===== config.mk =====
export PLATFORM = asap7
export DESIGN_NAME = serial_nibble_collector_flat
export DESIGN_NICKNAME = d
export VERILOG_FILES = /design/src/rtl/serial_nibble_collector_if.sv /design/src/rtl/serial_nibble_collector.sv /design/src/flat_wrapper.sv
export SDC_FILE = /design/constraint.sdc
export NUM_CORES = 1
export LEC_CHECK = 0
export ABC_AREA = 1
export BUFFER_PORTS_ARGS = -buffer_cell BUFx4_ASAP7_75t_R
export CAP_MARGIN = 30
export CORE_AREA = 1 1 8.9 8.3
export CORNER = TC
export CTS_CLUSTER_SIZE = 28
export DETAILED_ROUTE_END_ITERATION = 8
export DIE_AREA = 0 0 9.9 9.3
export GPL_TIMING_DRIVEN = 0
export PLACE_DENSITY = 0.79
export SKIP_CTS_REPAIR_TIMING = 1
export SLEW_MARGIN = 20
export SYNTH_ARGS = -nofsm -noshare
export SYNTH_HDL_FRONTEND = slang
export SYNTH_SLANG_ARGS = --single-unit

===== constraint.sdc =====
# times in ps, capacitances in fF
create_clock -name clk -period 360 [get_ports clk]
set_clock_uncertainty 5 [all_clocks]
set_input_delay 36 -clock clk [delete_from_list [all_inputs] [get_ports clk]]
set_output_delay 36 -clock clk [all_outputs]
set_load 0.5 [all_outputs]

===== src/rtl/serial_nibble_collector_if.sv =====
// Bus between the upstream serial source / downstream consumer and the nibble collector.
// The master drives serial bits, flush and ready; the slave returns the FIFO head and status.
interface serial_nibble_collector_if;
    logic       si;
    logic       si_valid;
    logic       clr;
    logic       dout_ready;
    logic [3:0] dout;
    logic       dout_valid;
    logic [2:0] count;
    logic [1:0] bit_cnt;
    logic       full;
    logic       overflow;

    modport master (
        output si, si_valid, clr, dout_ready,
        input  dout, dout_valid, count, bit_cnt, full, overflow
    );

    modport slave (
        input  si, si_valid, clr, dout_ready,
        output dout, dout_valid, count, bit_cnt, full, overflow
    );
endinterface


===== src/rtl/serial_nibble_collector.sv =====
// Assembles LSB-first serial bits into nibbles and queues them in a small FIFO.
// The head entry is presented combinationally; a full FIFO drops new nibbles and sets a sticky overflow.
module serial_nibble_collector #(
    parameter int DEPTH = 4
) (
    input  logic                      clk,
    input  logic                      rst,
    serial_nibble_collector_if.slave  bus
);
    logic [3:0] mem_q [DEPTH];
    logic [1:0] wr_ptr_q, wr_ptr_d;
    logic [1:0] rd_ptr_q, rd_ptr_d;
    logic [2:0] count_q, count_d;
    logic [1:0] bit_cnt_q, bit_cnt_d;
    logic [2:0] asm_q, asm_d;
    logic       overflow_q, overflow_d;

    logic       nib_done;
    logic       pop;
    logic       push;
    logic [3:0] nib;

    always_comb begin
        nib_done = bus.si_valid && (bit_cnt_q == 2'd3);
        nib      = {bus.si, asm_q};
        pop      = (count_q != 3'd0) && bus.dout_ready;
        // A full FIFO still accepts a nibble when the head leaves on the same edge.
        push     = nib_done && ((count_q != 3'(DEPTH)) || pop) && !bus.clr;

        wr_ptr_d   = wr_ptr_q;
        rd_ptr_d   = rd_ptr_q;
        count_d    = count_q;
        bit_cnt_d  = bit_cnt_q;
        asm_d      = asm_q;
        overflow_d = overflow_q;

        if (bus.clr) begin
            wr_ptr_d   = 2'd0;
            rd_ptr_d   = 2'd0;
            count_d    = 3'd0;
            bit_cnt_d  = 2'd0;
            asm_d      = 3'd0;
            overflow_d = 1'b0;
        end else begin
            if (bus.si_valid) begin
                bit_cnt_d = bit_cnt_q + 2'd1;
                if (nib_done) begin
                    asm_d = 3'd0;
                end else begin
                    for (int i = 0; i < 3; i++) begin
                        if (bit_cnt_q == 2'(i)) begin
                            asm_d[i] = bus.si;
                        end
                    end
                end
            end
            if (push) begin
                wr_ptr_d = wr_ptr_q + 2'd1;
            end
            if (pop) begin
                rd_ptr_d = rd_ptr_q + 2'd1;
            end
            count_d = count_q + {2'b00, push} - {2'b00, pop};
            if (nib_done && !push) begin
                overflow_d = 1'b1;
            end
        end
    end

    always_ff @(posedge clk) begin
        if (rst) begin
            wr_ptr_q   <= 2'd0;
            rd_ptr_q   <= 2'd0;
            count_q    <= 3'd0;
            bit_cnt_q  <= 2'd0;
            asm_q      <= 3'd0;
            overflow_q <= 1'b0;
        end else begin
            wr_ptr_q   <= wr_ptr_d;
            rd_ptr_q   <= rd_ptr_d;
            count_q    <= count_d;
            bit_cnt_q  <= bit_cnt_d;
            asm_q      <= asm_d;
            overflow_q <= overflow_d;
        end
    end

    // Storage carries no reset; dout is masked while the FIFO is empty.
    generate
        for (genvar gi = 0; gi < DEPTH; gi++) begin : g_entry
            always_ff @(posedge clk) begin
                if (!rst && push && (wr_ptr_q == 2'(gi))) begin
                    mem_q[gi] <= nib;
                end
            end
        end
    endgenerate

    assign bus.dout_valid = (count_q != 3'd0);
    assign bus.dout       = bus.dout_valid ? mem_q[rd_ptr_q] : 4'b0000;
    assign bus.count      = count_q;
    assign bus.bit_cnt    = bit_cnt_q;
    assign bus.full       = (count_q == 3'(DEPTH));
    assign bus.overflow   = overflow_q;
endmodule


===== src/flat_wrapper.sv =====
// flat-port wrapper written by rule: the top's interface ports become plain ports
module serial_nibble_collector_flat 
#(
    parameter int DEPTH = 4
)
  (clk, rst, bus_si, bus_si_valid, bus_clr, bus_dout_ready, bus_dout, bus_dout_valid, bus_count, bus_bit_cnt, bus_full, bus_overflow);
  serial_nibble_collector_if bus_i ();
  input  logic clk;
  input  logic rst;
  input wire logic [$bits(bus_i.si)-1:0] bus_si;
  input wire logic [$bits(bus_i.si_valid)-1:0] bus_si_valid;
  input wire logic [$bits(bus_i.clr)-1:0] bus_clr;
  input wire logic [$bits(bus_i.dout_ready)-1:0] bus_dout_ready;
  output wire logic [$bits(bus_i.dout)-1:0] bus_dout;
  output wire logic [$bits(bus_i.dout_valid)-1:0] bus_dout_valid;
  output wire logic [$bits(bus_i.count)-1:0] bus_count;
  output wire logic [$bits(bus_i.bit_cnt)-1:0] bus_bit_cnt;
  output wire logic [$bits(bus_i.full)-1:0] bus_full;
  output wire logic [$bits(bus_i.overflow)-1:0] bus_overflow;
  assign bus_i.si = bus_si;
  assign bus_i.si_valid = bus_si_valid;
  assign bus_i.clr = bus_clr;
  assign bus_i.dout_ready = bus_dout_ready;
  assign bus_dout = bus_i.dout;
  assign bus_dout_valid = bus_i.dout_valid;
  assign bus_count = bus_i.count;
  assign bus_bit_cnt = bus_i.bit_cnt;
  assign bus_full = bus_i.full;
  assign bus_overflow = bus_i.overflow;
  serial_nibble_collector #(.DEPTH(DEPTH)) u_core (.clk(clk), .rst(rst), .bus(bus_i));
endmodule

Word level (Yosys, flattened, before mapping)
Memory sizes are Yosys's and may differ from the RTL's. A register that Yosys moved wholly into a read port is not among the register bits.
Index checks and enable logic that the tools add are counted.
Word-level totals
  register bits: 13
  RAM bits: 16
  word-level logic and storage cells: 73
  memories: 1
Memory list
  u_core.mem_q: depth 4, width 4, read ports 1, clocked after Yosys merged registers in 1, wr ports 1, line serial_nibble_collector.sv:10  | logic [3:0] mem_q [DEPTH];
Cells by class
  add/sub/neg operators: 5
  eq/ne operators: 8
  mux-type cells: 24
  reductions and logical operators: 27
Operator list (number)
  4-bit 2-to-1 mux: 4
  1-bit 2-to-1 mux: 14
  4-bit OR reduction: 3
  1-bit logical AND: 10
  2-bit 2-to-1 mux: 5
  2-bit equality test, second input constant: 4
  2-bit by 1-bit adder with 2-bit output, second input constant: 3
  2-bit AND reduction: 3
  2-bit nonzero test: 3
  2-bit by 1-bit equality test with 1-bit output, second input constant: 2
  2-bit zero test: 2
  3-bit by 1-bit adder with 3-bit output: 1
  3-bit equality test, second input constant: 1
  1-bit zero test: 3
  3-bit 2-to-1 mux: 1
  3-bit != test, second input constant: 1
  3-bit nonzero test: 1
  3-bit by 1-bit subtractor with 3-bit output: 1
  2-bit OR reduction: 1
  1-bit logical OR: 1

Longest topological paths before layout
Gate-level depths: netlist (run 1).
  depth in word-level cells: 13
  gate-level depth with buffers: 9
  mapped depth without buffers: 9

Worst setup path after synthesis (run 1)
OpenSTA, ideal clock, no wires.
  path kind: register to register
  from: register u_core.count_q[1], in the netlist u_core.bus.count[1]
  to: register u_core.count_q[1], in the netlist u_core.bus.count[1]
  library setup time: 20.8 ps
  data arrival time: 258.7 ps
  data required time: 334.2 ps
  slack: 75.5 ps
  stages on the path, launching flop included: 8
  path through: DFFHQNx1 -> NAND2x1 -> NOR3x2 -> NOR2x2 -> INVx2 -> NOR2x2 -> FAx1 -> NOR2x1
On the way
  word-level cells in the longest chain between the ends: 7
  elaborated cells between the ends (all ways): 8
Ends and longest elaborated chain
  from (decl): line serial_nibble_collector.sv:13  | logic [2:0] count_q, count_d;
  from (signal assigned): line serial_nibble_collector.sv:81  | count_q <= count_d;
  3-bit nonzero test: line serial_nibble_collector.sv:26  | pop = (count_q != 3'd0) && bus.dout_ready;
  1-bit logical AND: line serial_nibble_collector.sv:26
  1-bit logical OR: line serial_nibble_collector.sv:28  | push = nib_done && ((count_q != 3'(DEPTH)) || pop) && !bus.clr;
  1-bit logical AND (2 in series): line serial_nibble_collector.sv:28
  3-bit by 1-bit adder with 3-bit output: line serial_nibble_collector.sv:63  | count_d = count_q + {2'b00, push} - {2'b00, pop};
  3-bit by 1-bit subtractor with 3-bit output (*): line serial_nibble_collector.sv:63
Every way passes the cells marked *; elsewhere a longest branch is shown, timed or not.
A chain may end at the register's enable or synchronous reset.

==> run metrics, run 1 <==
Most common cell on crit path=AO21x1; final critical-path share of the clock period=84.4%; area of the die=92.1 sq um; maximum number of pins on one net before global-route repair=11; Layout Area Growth over Synthesis=14.6%; vias per cell=5.81; most frequent standard cell in the layout excluding fill and tap cells=INVx1; Final WS setup=56.2 ps; WL M4=16 um; initial detailed-routing violation count=20; final global-route overflow total=0; count of fill cells added during filler insertion=299; final standard cell utilization of the core=55.9%; outcome=finished clean; TritonCTS clock tree=built; sequential share of power=56.2%; Max clock buf depth=2; FF+latch count, synth=31; # port buffers=16; switching power share of the total=24.5%; class of the tightest hold or removal check=input port to register; Initial DRT Pass Iterations=3; TritonCTS Sinks=31; total number of placement rows=26; cell at the root of the clock tree=BUFx2; final-report max-slew violation count=0; setup slack after placement=59.7 ps; number of standard cells after synthesis=208; share of post-route cells with drive strength above 1=26.3%; wire length of the first global-routing pass=680 um; DRT antenna net count=0; placed cell count=276; worst hold slack=12.2 ps; Core Area=55.0 sq um; wire length on M2=170 um; width of the die=9.90 um; via count of the first global-routing pass=1558; # H-tree levels=2; leading cell types in the layout, fill and taps excluded=INVx1 (35), DFFHQNx1 (31), NAND2x1 (24); syn avg cell area=0.129 sq um; highest-delay cell along the critical path=DFFHQNx1; share of the yosys chip area belonging to registers=33.7%; required time worst endpoint=319 ps; IR Drop Worst-Case VDD=0.00159 V; Clock power frac=37.3%; warnings from Yosys=1; Total Nets Final=238; cell area after synthesis=26.8 sq um; minimum clock period=304 ps; crit path capture type=output pin; die height=9.30 um; clock buffers created by TritonCTS=5; cell internal power dissipation=138 uW; Worst Max-Slew Pin Slew=80.9 ps; net switching power=44.9 uW; largest delay contributor family on the critical path=buffers and inverters; average detailed-routed wire length per instance=1.41 um; WS Path Type=register to output pin; I/O pin count=18; Initial Utilization=48.8%; fmax=3290 MHz; critical path arrival=263 ps; gpl congestion=0.540; Routed Wire Length=400 um; maximum cell stage delay along the critical path=55 ps; count of distinct cell types in the synthesized netlist=26; Power Total=183 uW; leakage power of the design=27.4 nW; Setup violations, final=0; cell breakdown of the critical path=BUFx2 -> INVx1 -> AO21x1 -> AO21x1 -> AOI21x1 -> BUFx4; synthesized netlist net count=215; Design Area, Final=30.7 sq um; max_cap viols=0; combinational group share of total power=6.5%; WP buf/inv=3; Vias=1651; Placement Cell Area=30.0 sq um; setup repair after global routing missed its margin=false; max_slew headroom=74.7%; antenna cell count=0; total routing usage reported by global routing=5.84%; detailed-routed wire length on M3=193 um; TNS Setup=0 ps; maximum fanout count along the critical path=9; Final Instance Count excl. Fillers=284; number of hold violations in the final report=0; Remaining DRCs=0; Clock Pin Slew Worst Setup and Hold Paths=32 ps; startpoint type of the worst setup path=register; clock latency on the worst-skew pair=52 ps; Detailed Place HPWL=325 um; ratio of total power to cell area=5960 nW/um^2
layer usage:
| layer | vias to the layer above | track usage [%] | part of all wire [%] |
|---|---|---|---|
| M7 | - | 0 | 0 |
| M5 | 0 | 3.03 | 4.5 |
| M2 | 896 | 13.1 | 43 |
| M4 | 17 | 1.49 | 4.0 |
| M6 | 0 | 0 | 0 |
| M3 | 41 | 11.0 | 48 |
| M1 | 697 | - | - |
sequential cells by signal, indices dropped and copies added (netlist names), named ones only:
| name | cells |
|---|---|
| u_core.mem_q | 16 |
| u_core.asm_q | 3 |
| u_core.wr_ptr_q | 2 |
| u_core.bus.overflow | 1 |
| u_core.bus.bit_cnt | 2 |
| u_core.rd_ptr_q | 2 |
| u_core.bus.count | 3 |
cells in the mapped netlist:
cell type,n,area (sq um)
AND2x2,1,0.0875
AND3x1,5,0.437
AO21x1,20,1.75
AOI21x1,5,0.583
BUFx2,5,0.365
DFFHQNx1,31,9.04
FAx1,1,0.204
INVx1,35,1.53
INVx2,4,0.233
INVx3,2,0.146
INVx4,2,0.175
NAND2x1,24,2.10
NAND2x2,2,0.292
NAND3x1,17,2.73
NAND3x2,3,0.875
NOR2x1,13,1.14
NOR2x2,2,0.292
NOR3x1,2,0.321
NOR3x2,3,0.875
OA211x2,3,0.350
OA21x2,5,0.510
OAI21x1,17,1.98
OR2x2,1,0.0875
OR3x1,1,0.0875
XNOR2x2,1,0.160
XOR2x2,3,0.481
tightest hold or removal path, stage by stage:
cell and delay (ps):
BUFx4 24, NAND2x2 12, AND3x1 16
final cells by class:
type	count	area, sq um	area share (%)
clock buffer	7	0.685	2.23
buffer	5	0.365	1.19
inverter	43	2.08	6.78
timing repair buffer	16	1.63	5.31
sequential	31	9.04	29.4
multi-input combinational	129	15.3	49.9
clock inverter	1	0.0729	0.237
tap	52	1.52	4.93
logic make-up (layout without fill, tap and decap cells):
| kind of cell | Yosys count | count (layout) | synth area share (%) |
|---|---|---|---|
| and+or+nand+nor | 74 | 74 | 34.7 |
| AOI/OAI and AO/OA | 50 | 50 | 19.3 |
| buffers and inverters | 48 | 72 | 9.13 |
| DFF | 31 | 31 | 33.7 |
| xor gates and xnor gates | 4 | 4 | 2.39 |
| adders and majority gates | 1 | 1 | 0.761 |
power groups by stage:
stage / Clock, mW / Sequential [mW] / Combinational, mW
after floorplan: 0 / 0.108 / 0.00820
after global placement: 0 / 0.108 / 0.0119
after detailed placement: 0 / 0.108 / 0.0120
after CTS: 0.0690 / 0.103 / 0.0120
after global routing: 0.0719 / 0.103 / 0.0125
final: 0.0684 / 0.103 / 0.0119
worst paths after layout:
| path | from | to | slack [ps] | depth (start not counted) |
|---|---|---|---|---|
| hold / removal | bus_si_valid | u_core.bus.bit_cnt[0] | 12 | 3 |
| setup reg to reg | u_core.bus.count[1] | u_core.bus.count[2] | 60 | 8 |
| setup / recovery | register | bus_dout[2] | 56 | 6 |
| hold reg to reg | u_core.mem_q[3][2] | u_core.mem_q[3][2] | 57 | 3 |
(Power assumes the default switching activity.)
==> inputs of run 2 (changes only) <==
==> constraint.sdc (replaced) <==
# times in ps, capacitances in fF
create_clock -name clk -period 310 [get_ports clk]
set_clock_uncertainty 5 [all_clocks]
set_input_delay 31 -clock clk [delete_from_list [all_inputs] [get_ports clk]]
set_output_delay 31 -clock clk [all_outputs]
set_load 0.5 [all_outputs]
==> run 2 against run 1 <==
Effect of this change: first-iteration DRC count unchanged; worst hold slack got worse by 5.1 ps; count of clock-buffer cells in the layout unchanged; die area unchanged; routed wire length unchanged.
==> run metrics, run 2 (synthesized netlist as in run 1, its figures left out) <==
class of the tightest hold or removal check=input port to register; setup repair after global routing missed its margin=false; WS Path Type=register to output pin; Initial DRT Pass Iterations=3; Initial Utilization=48.8%; Layout Area Growth over Synthesis=14.7%; Core Area=55.0 sq um; maximum number of pins on one net before global-route repair=11; required time worst endpoint=274 ps; die height=9.30 um; setup slack after placement=9.69 ps; share of post-route cells with drive strength above 1=27.2%; number of hold violations in the final report=0; crit path capture type=output pin; Max clock buf depth=2; via count of the first global-routing pass=1558; startpoint type of the worst setup path=register; maximum fanout count along the critical path=6; Detailed Place HPWL=325 um; total routing usage reported by global routing=5.84%; Final Instance Count excl. Fillers=284; max reg flops=16; ratio of total power to cell area=6920 nW/um^2; Worst Max-Slew Pin Slew=80.5 ps; gpl congestion=0.540; Vias=1648; total number of placement rows=26; # H-tree levels=2; fmax=3360 MHz; final critical-path share of the clock period=96.0%; final global-route overflow total=0; # port buffers=16; area of the die=92.1 sq um; max_slew headroom=74.8%; outcome=finished clean; final-report max-slew violation count=0; Clock Pin Slew Worst Setup and Hold Paths=32 ps; most frequent standard cell in the layout excluding fill and tap cells=INVx1; multi-input gate area in the final layout=15.3 sq um; critical path arrival=262 ps; width of the die=9.90 um; placed cell count=276; sequential cell area in the final layout=9.05 sq um; TritonCTS clock tree=built; minimum clock period=298 ps; largest delay contributor family on the critical path=flip-flops; TNS Setup=0 ps; leading cell types in the layout, fill and taps excluded=INVx1 (34), DFFHQNx1 (30), NAND2x1 (24); vias per cell=5.80; WP buf/inv=1; initial detailed-routing violation count=20; cell breakdown of the critical path=NAND2x2 -> NOR2x1 -> AOI21x1 -> BUFx4; cell at the root of the clock tree=BUFx2; IR Drop Worst-Case VDD=0.00184 V; average detailed-routed wire length per instance=1.41 um; Routed Wire Length=400 um; antenna cell count=0; most flop-heavy register=u_core.mem_q; clock buffers created by TritonCTS=5; I/O pin count=18; wire length of the first global-routing pass=680 um; TritonCTS Sinks=31; count of fill cells added during filler insertion=298; clock latency on the worst-skew pair=52 ps; Remaining DRCs=0; max_cap viols=0; maximum cell stage delay along the critical path=86 ps; Setup violations, final=0; highest-delay cell along the critical path=DFFHQNx1; DRT antenna net count=0; Final WS setup=12.4 ps; leakage power of the design=27.5 nW; Total Nets Final=238
## run 2: cell count changes in the layout (fill, tap and decap cells not counted)
cell / delta
DFFHQNx2: +1
INVx2: +1
DFFHQNx1: -1
INVx1: -1
## run 2: layout make-up
type                            instances  area share, %
Tap cell                               52           4.93
Timing Repair Buffer                   16           5.31
Inverter                               43           6.82
Buffer                                  5           1.18
Clock buffer                            7           2.23
Clock inverter                          1          0.237
Sequential cell                        31           29.4
Multi-Input combinational cell        129           49.9
## run 2: power by group
group	switching [mW]	internal, mW
Combinational	0.00866	0.00512
Clock	0.0425	0.0370
Sequential	0.00108	0.119
## run 2: path summary, 6_finish.rpt
path                               from                     to  slack (ps)  depth (start not counted)
setup / recovery    u_core.bus.count[2]            bus_dout[2]          12                          4
hold / removal             bus_si_valid  u_core.bus.bit_cnt[0]           7                          3
setup reg to reg  u_core.bus.bit_cnt[0]    u_core.bus.count[2]          17                          8
hold reg to reg      u_core.mem_q[3][2]     u_core.mem_q[3][2]          58                          3
## run 2: stage by stage
step	cell area (sq um)	power (mW)	hold slack (ps)	util (%)
global route	30.8	0.218	4.12	56.0
detailed placement	30.0	0.139	58.6	54.5
CTS	30.7	0.214	6.32	55.9
floorplan	26.8	0.134	38.4	-
global placement	30.0	0.139	58.5	54.5
finish	30.8	0.213	7.14	56.0
## run 2: layer usage
metal	vias up	wire length, um	track usage [%]
M1	697	-	-
M2	892	169	13.1
M3	42	193	11.0
M4	17	18	1.49
M5	0	18	3.03
M6	0	0	0
M7	-	0	0
## run 2: worst reg2reg max path: stages, from the launching register on
cell and delay (ps):
DFFHQNx1 83, NOR2x1 37, NAND3x2 36, NOR2x2 23, INVx2 17, NOR2x2 15
FAx1 26, XOR2x2 33, NOR2x1 10
==> inputs of run 3 (changes only) <==
--- a/config.mk
+++ b/config.mk
@@ -8,13 +8,17 @@
 export ABC_AREA = 1
 export BUFFER_PORTS_ARGS = -buffer_cell BUFx4_ASAP7_75t_R
 export CAP_MARGIN = 30
-export CORE_AREA = 1 1 8.9 8.3
+export CELL_PAD_IN_SITES_DETAIL_PLACEMENT = 1
+export CELL_PAD_IN_SITES_GLOBAL_PLACEMENT = 2
+export CORE_AREA = 1 1 9.8 9.1
 export CORNER = TC
+export CTS_BUF_LIST = BUFx8_ASAP7_75t_R
 export CTS_CLUSTER_SIZE = 28
 export DETAILED_ROUTE_END_ITERATION = 8
-export DIE_AREA = 0 0 9.9 9.3
+export DIE_AREA = 0 0 10.8 10.1
 export GPL_TIMING_DRIVEN = 0
-export PLACE_DENSITY = 0.79
+export PLACE_DENSITY = 0.91
+export SETUP_SLACK_MARGIN = 30.0
 export SKIP_CTS_REPAIR_TIMING = 1
 export SLEW_MARGIN = 20
 export SYNTH_ARGS = -nofsm -noshare
==> run 3 against run 2 <==
Effect of this change: first-iteration DRC count is 40% lower; global-route usage decreased by 0.16 points; critical endpoint unchanged; die area increased by 18%; core utilization is 9.6 points lower; highest routed layer unchanged; design area is 3.2% higher; worst setup slack better by 27 ps.
==> run metrics, run 3 (synthesized netlist as in run 1, its figures left out) <==
via count of the first global-routing pass=1660; class of the tightest hold or removal check=input port to register; final-report max-slew violation count=0; cells on worst reg2reg path=8; Routed Wire Length=454 um; max_cap viols=0; # port buffers=16; Vias=1637; Max clock buf depth=2; Initial DRT Pass Iterations=2; hold path startpoint=bus_si_valid; wire length on M2=208 um; gpl congestion=0.501; final global-route overflow total=0; WL M4=16 um; most frequent standard cell in the layout excluding fill and tap cells=INVx1; Detailed Place HPWL=352 um; IR Drop Worst-Case VDD=0.00192 V; count of fill cells added during filler insertion=457; fmax=3700 MHz; WS Path Type=register to output pin; clock buffers created by TritonCTS=5; minimum clock period=270 ps; DRT antenna net count=0; worst-case hold path end point=u_core.bus.bit_cnt[0]; final critical-path share of the clock period=87.2%; initial detailed-routing violation count=12; R2R Setup Slk=45 ps; number of hold violations in the final report=0; startpoint type of the worst setup path=register; TritonCTS Sinks=31; Layout Area Growth over Synthesis=18.4%; Initial Utilization=39.2%; reg-to-reg critical path startpoint=u_core.bus.bit_cnt[0]; maximum fanout count along the critical path=9; vias per cell=5.59; outcome=finished clean; antenna cell count=0; max_slew headroom=79.3%; clock latency on the worst-skew pair=47 ps; maximum number of pins on one net before global-route repair=11; Worst Max-Slew Pin Slew=66.3 ps; Total Nets Final=241; critical path arrival=234 ps; TritonCTS clock tree=built; most flop-heavy register=u_core.mem_q; WP buf/inv=3; Remaining DRCs=0; width of the die=10.8 um; crit path capture type=output pin; leakage power of the design=29.2 nW; placed cell count=282; required time worst endpoint=274 ps; TNS Setup=0 ps; cell at the root of the clock tree=BUFx8; worst hold slack=17.2 ps; highest-delay cell along the critical path=DFFHQNx1; Clock Pin Slew Worst Setup and Hold Paths=15 ps; ratio of total power to cell area=7740 nW/um^2; detailed-routed wire length on M3=210 um; leading cell types in the layout, fill and taps excluded=INVx1 (35), DFFHQNx1 (28), NAND2x1 (23); maximum cell stage delay along the critical path=50 ps; share of post-route cells with drive strength above 1=29.4%; setup repair after global routing missed its margin=false; Setup violations, final=0; area of the die=109 sq um; Hold Path Cell Cnt=3; average detailed-routed wire length per instance=1.55 um; worst reg2reg endpoint=u_core.bus.count[2]; # H-tree levels=2; max reg flops=16; total routing usage reported by global routing=5.67%; largest delay contributor family on the critical path=buffers and inverters; die height=10.1 um; Most common cell on crit path=AO21x1; Final Instance Count excl. Fillers=293; cell breakdown of the critical path=BUFx3 -> INVx2 -> AO21x1 -> AO21x1 -> AOI21x1 -> BUFx4; wire length of the first global-routing pass=755 um; total number of placement rows=29; Core Area=68.5 sq um; I/O pin count=18
## run 3: layout make-up
| type | instances | area, sq um | area share (%) |
|---|---|---|---|
| timing repair buffer | 19 | 1.90 | 5.97 |
| clock buffer | 6 | 1.05 | 3.31 |
| buffer | 5 | 0.379 | 1.19 |
| clock inverter | 2 | 0.102 | 0.321 |
| tap | 58 | 1.69 | 5.33 |
| multi-input combinational | 129 | 15.5 | 48.7 |
| sequential | 31 | 9.08 | 28.6 |
| inverter | 43 | 2.10 | 6.61 |
## run 3: layer usage
metal	part of all wire (%)	vias up	track usage, %
M3	46	36	10.0
M5	4.0	0	2.56
M1	-	703	-
M2	46	882	13.8
M4	3.5	16	1.60
M6	0	0	0
M7	0	-	0
## run 3: worst max path at each step
stage	start	end	cells after the start
finish	register	bus_dout[2]	6
global route	register	bus_dout[3]	6
CTS	register	bus_dout[2]	6
detailed placement	u_core.bus.count[1]	u_core.bus.count[2]	8
global placement	u_core.bus.count[1]	u_core.bus.count[2]	8
floorplan	u_core.bus.count[1]	u_core.bus.count[2]	8
## run 3: report_power, final
part / internal, mW / total [mW] / switching [mW]
Clock: 0.0669 / 0.110 / 0.0434
Sequential: 0.120 / 0.121 / 0.00110
Combinational: 0.00514 / 0.0139 / 0.00877
Total: 0.192 / 0.246 / 0.0533
## run 3: through the flow
stage	setup slack (ps)	area, sq um	utilization [%]	power (mW)
detailed placement	22.2	30.2	44.1	0.139
CTS	16.8	31.3	45.7	0.247
global placement	22.4	30.2	44.1	0.139
floorplan	34.4	26.9	-	0.134
global route	31.6	31.8	46.4	0.251
finish	39.8	31.8	46.4	0.246
## run 3: worst reg2reg max path, stage delays in order, from the launching register on
cell,delay [ps]
DFFHQNx2,73
NOR2x1,30
NAND3x2,28
NOR2x2,19
INVx2,15
NOR2x2,15
FAx1,28
XOR2x2,33
NOR2x1,10
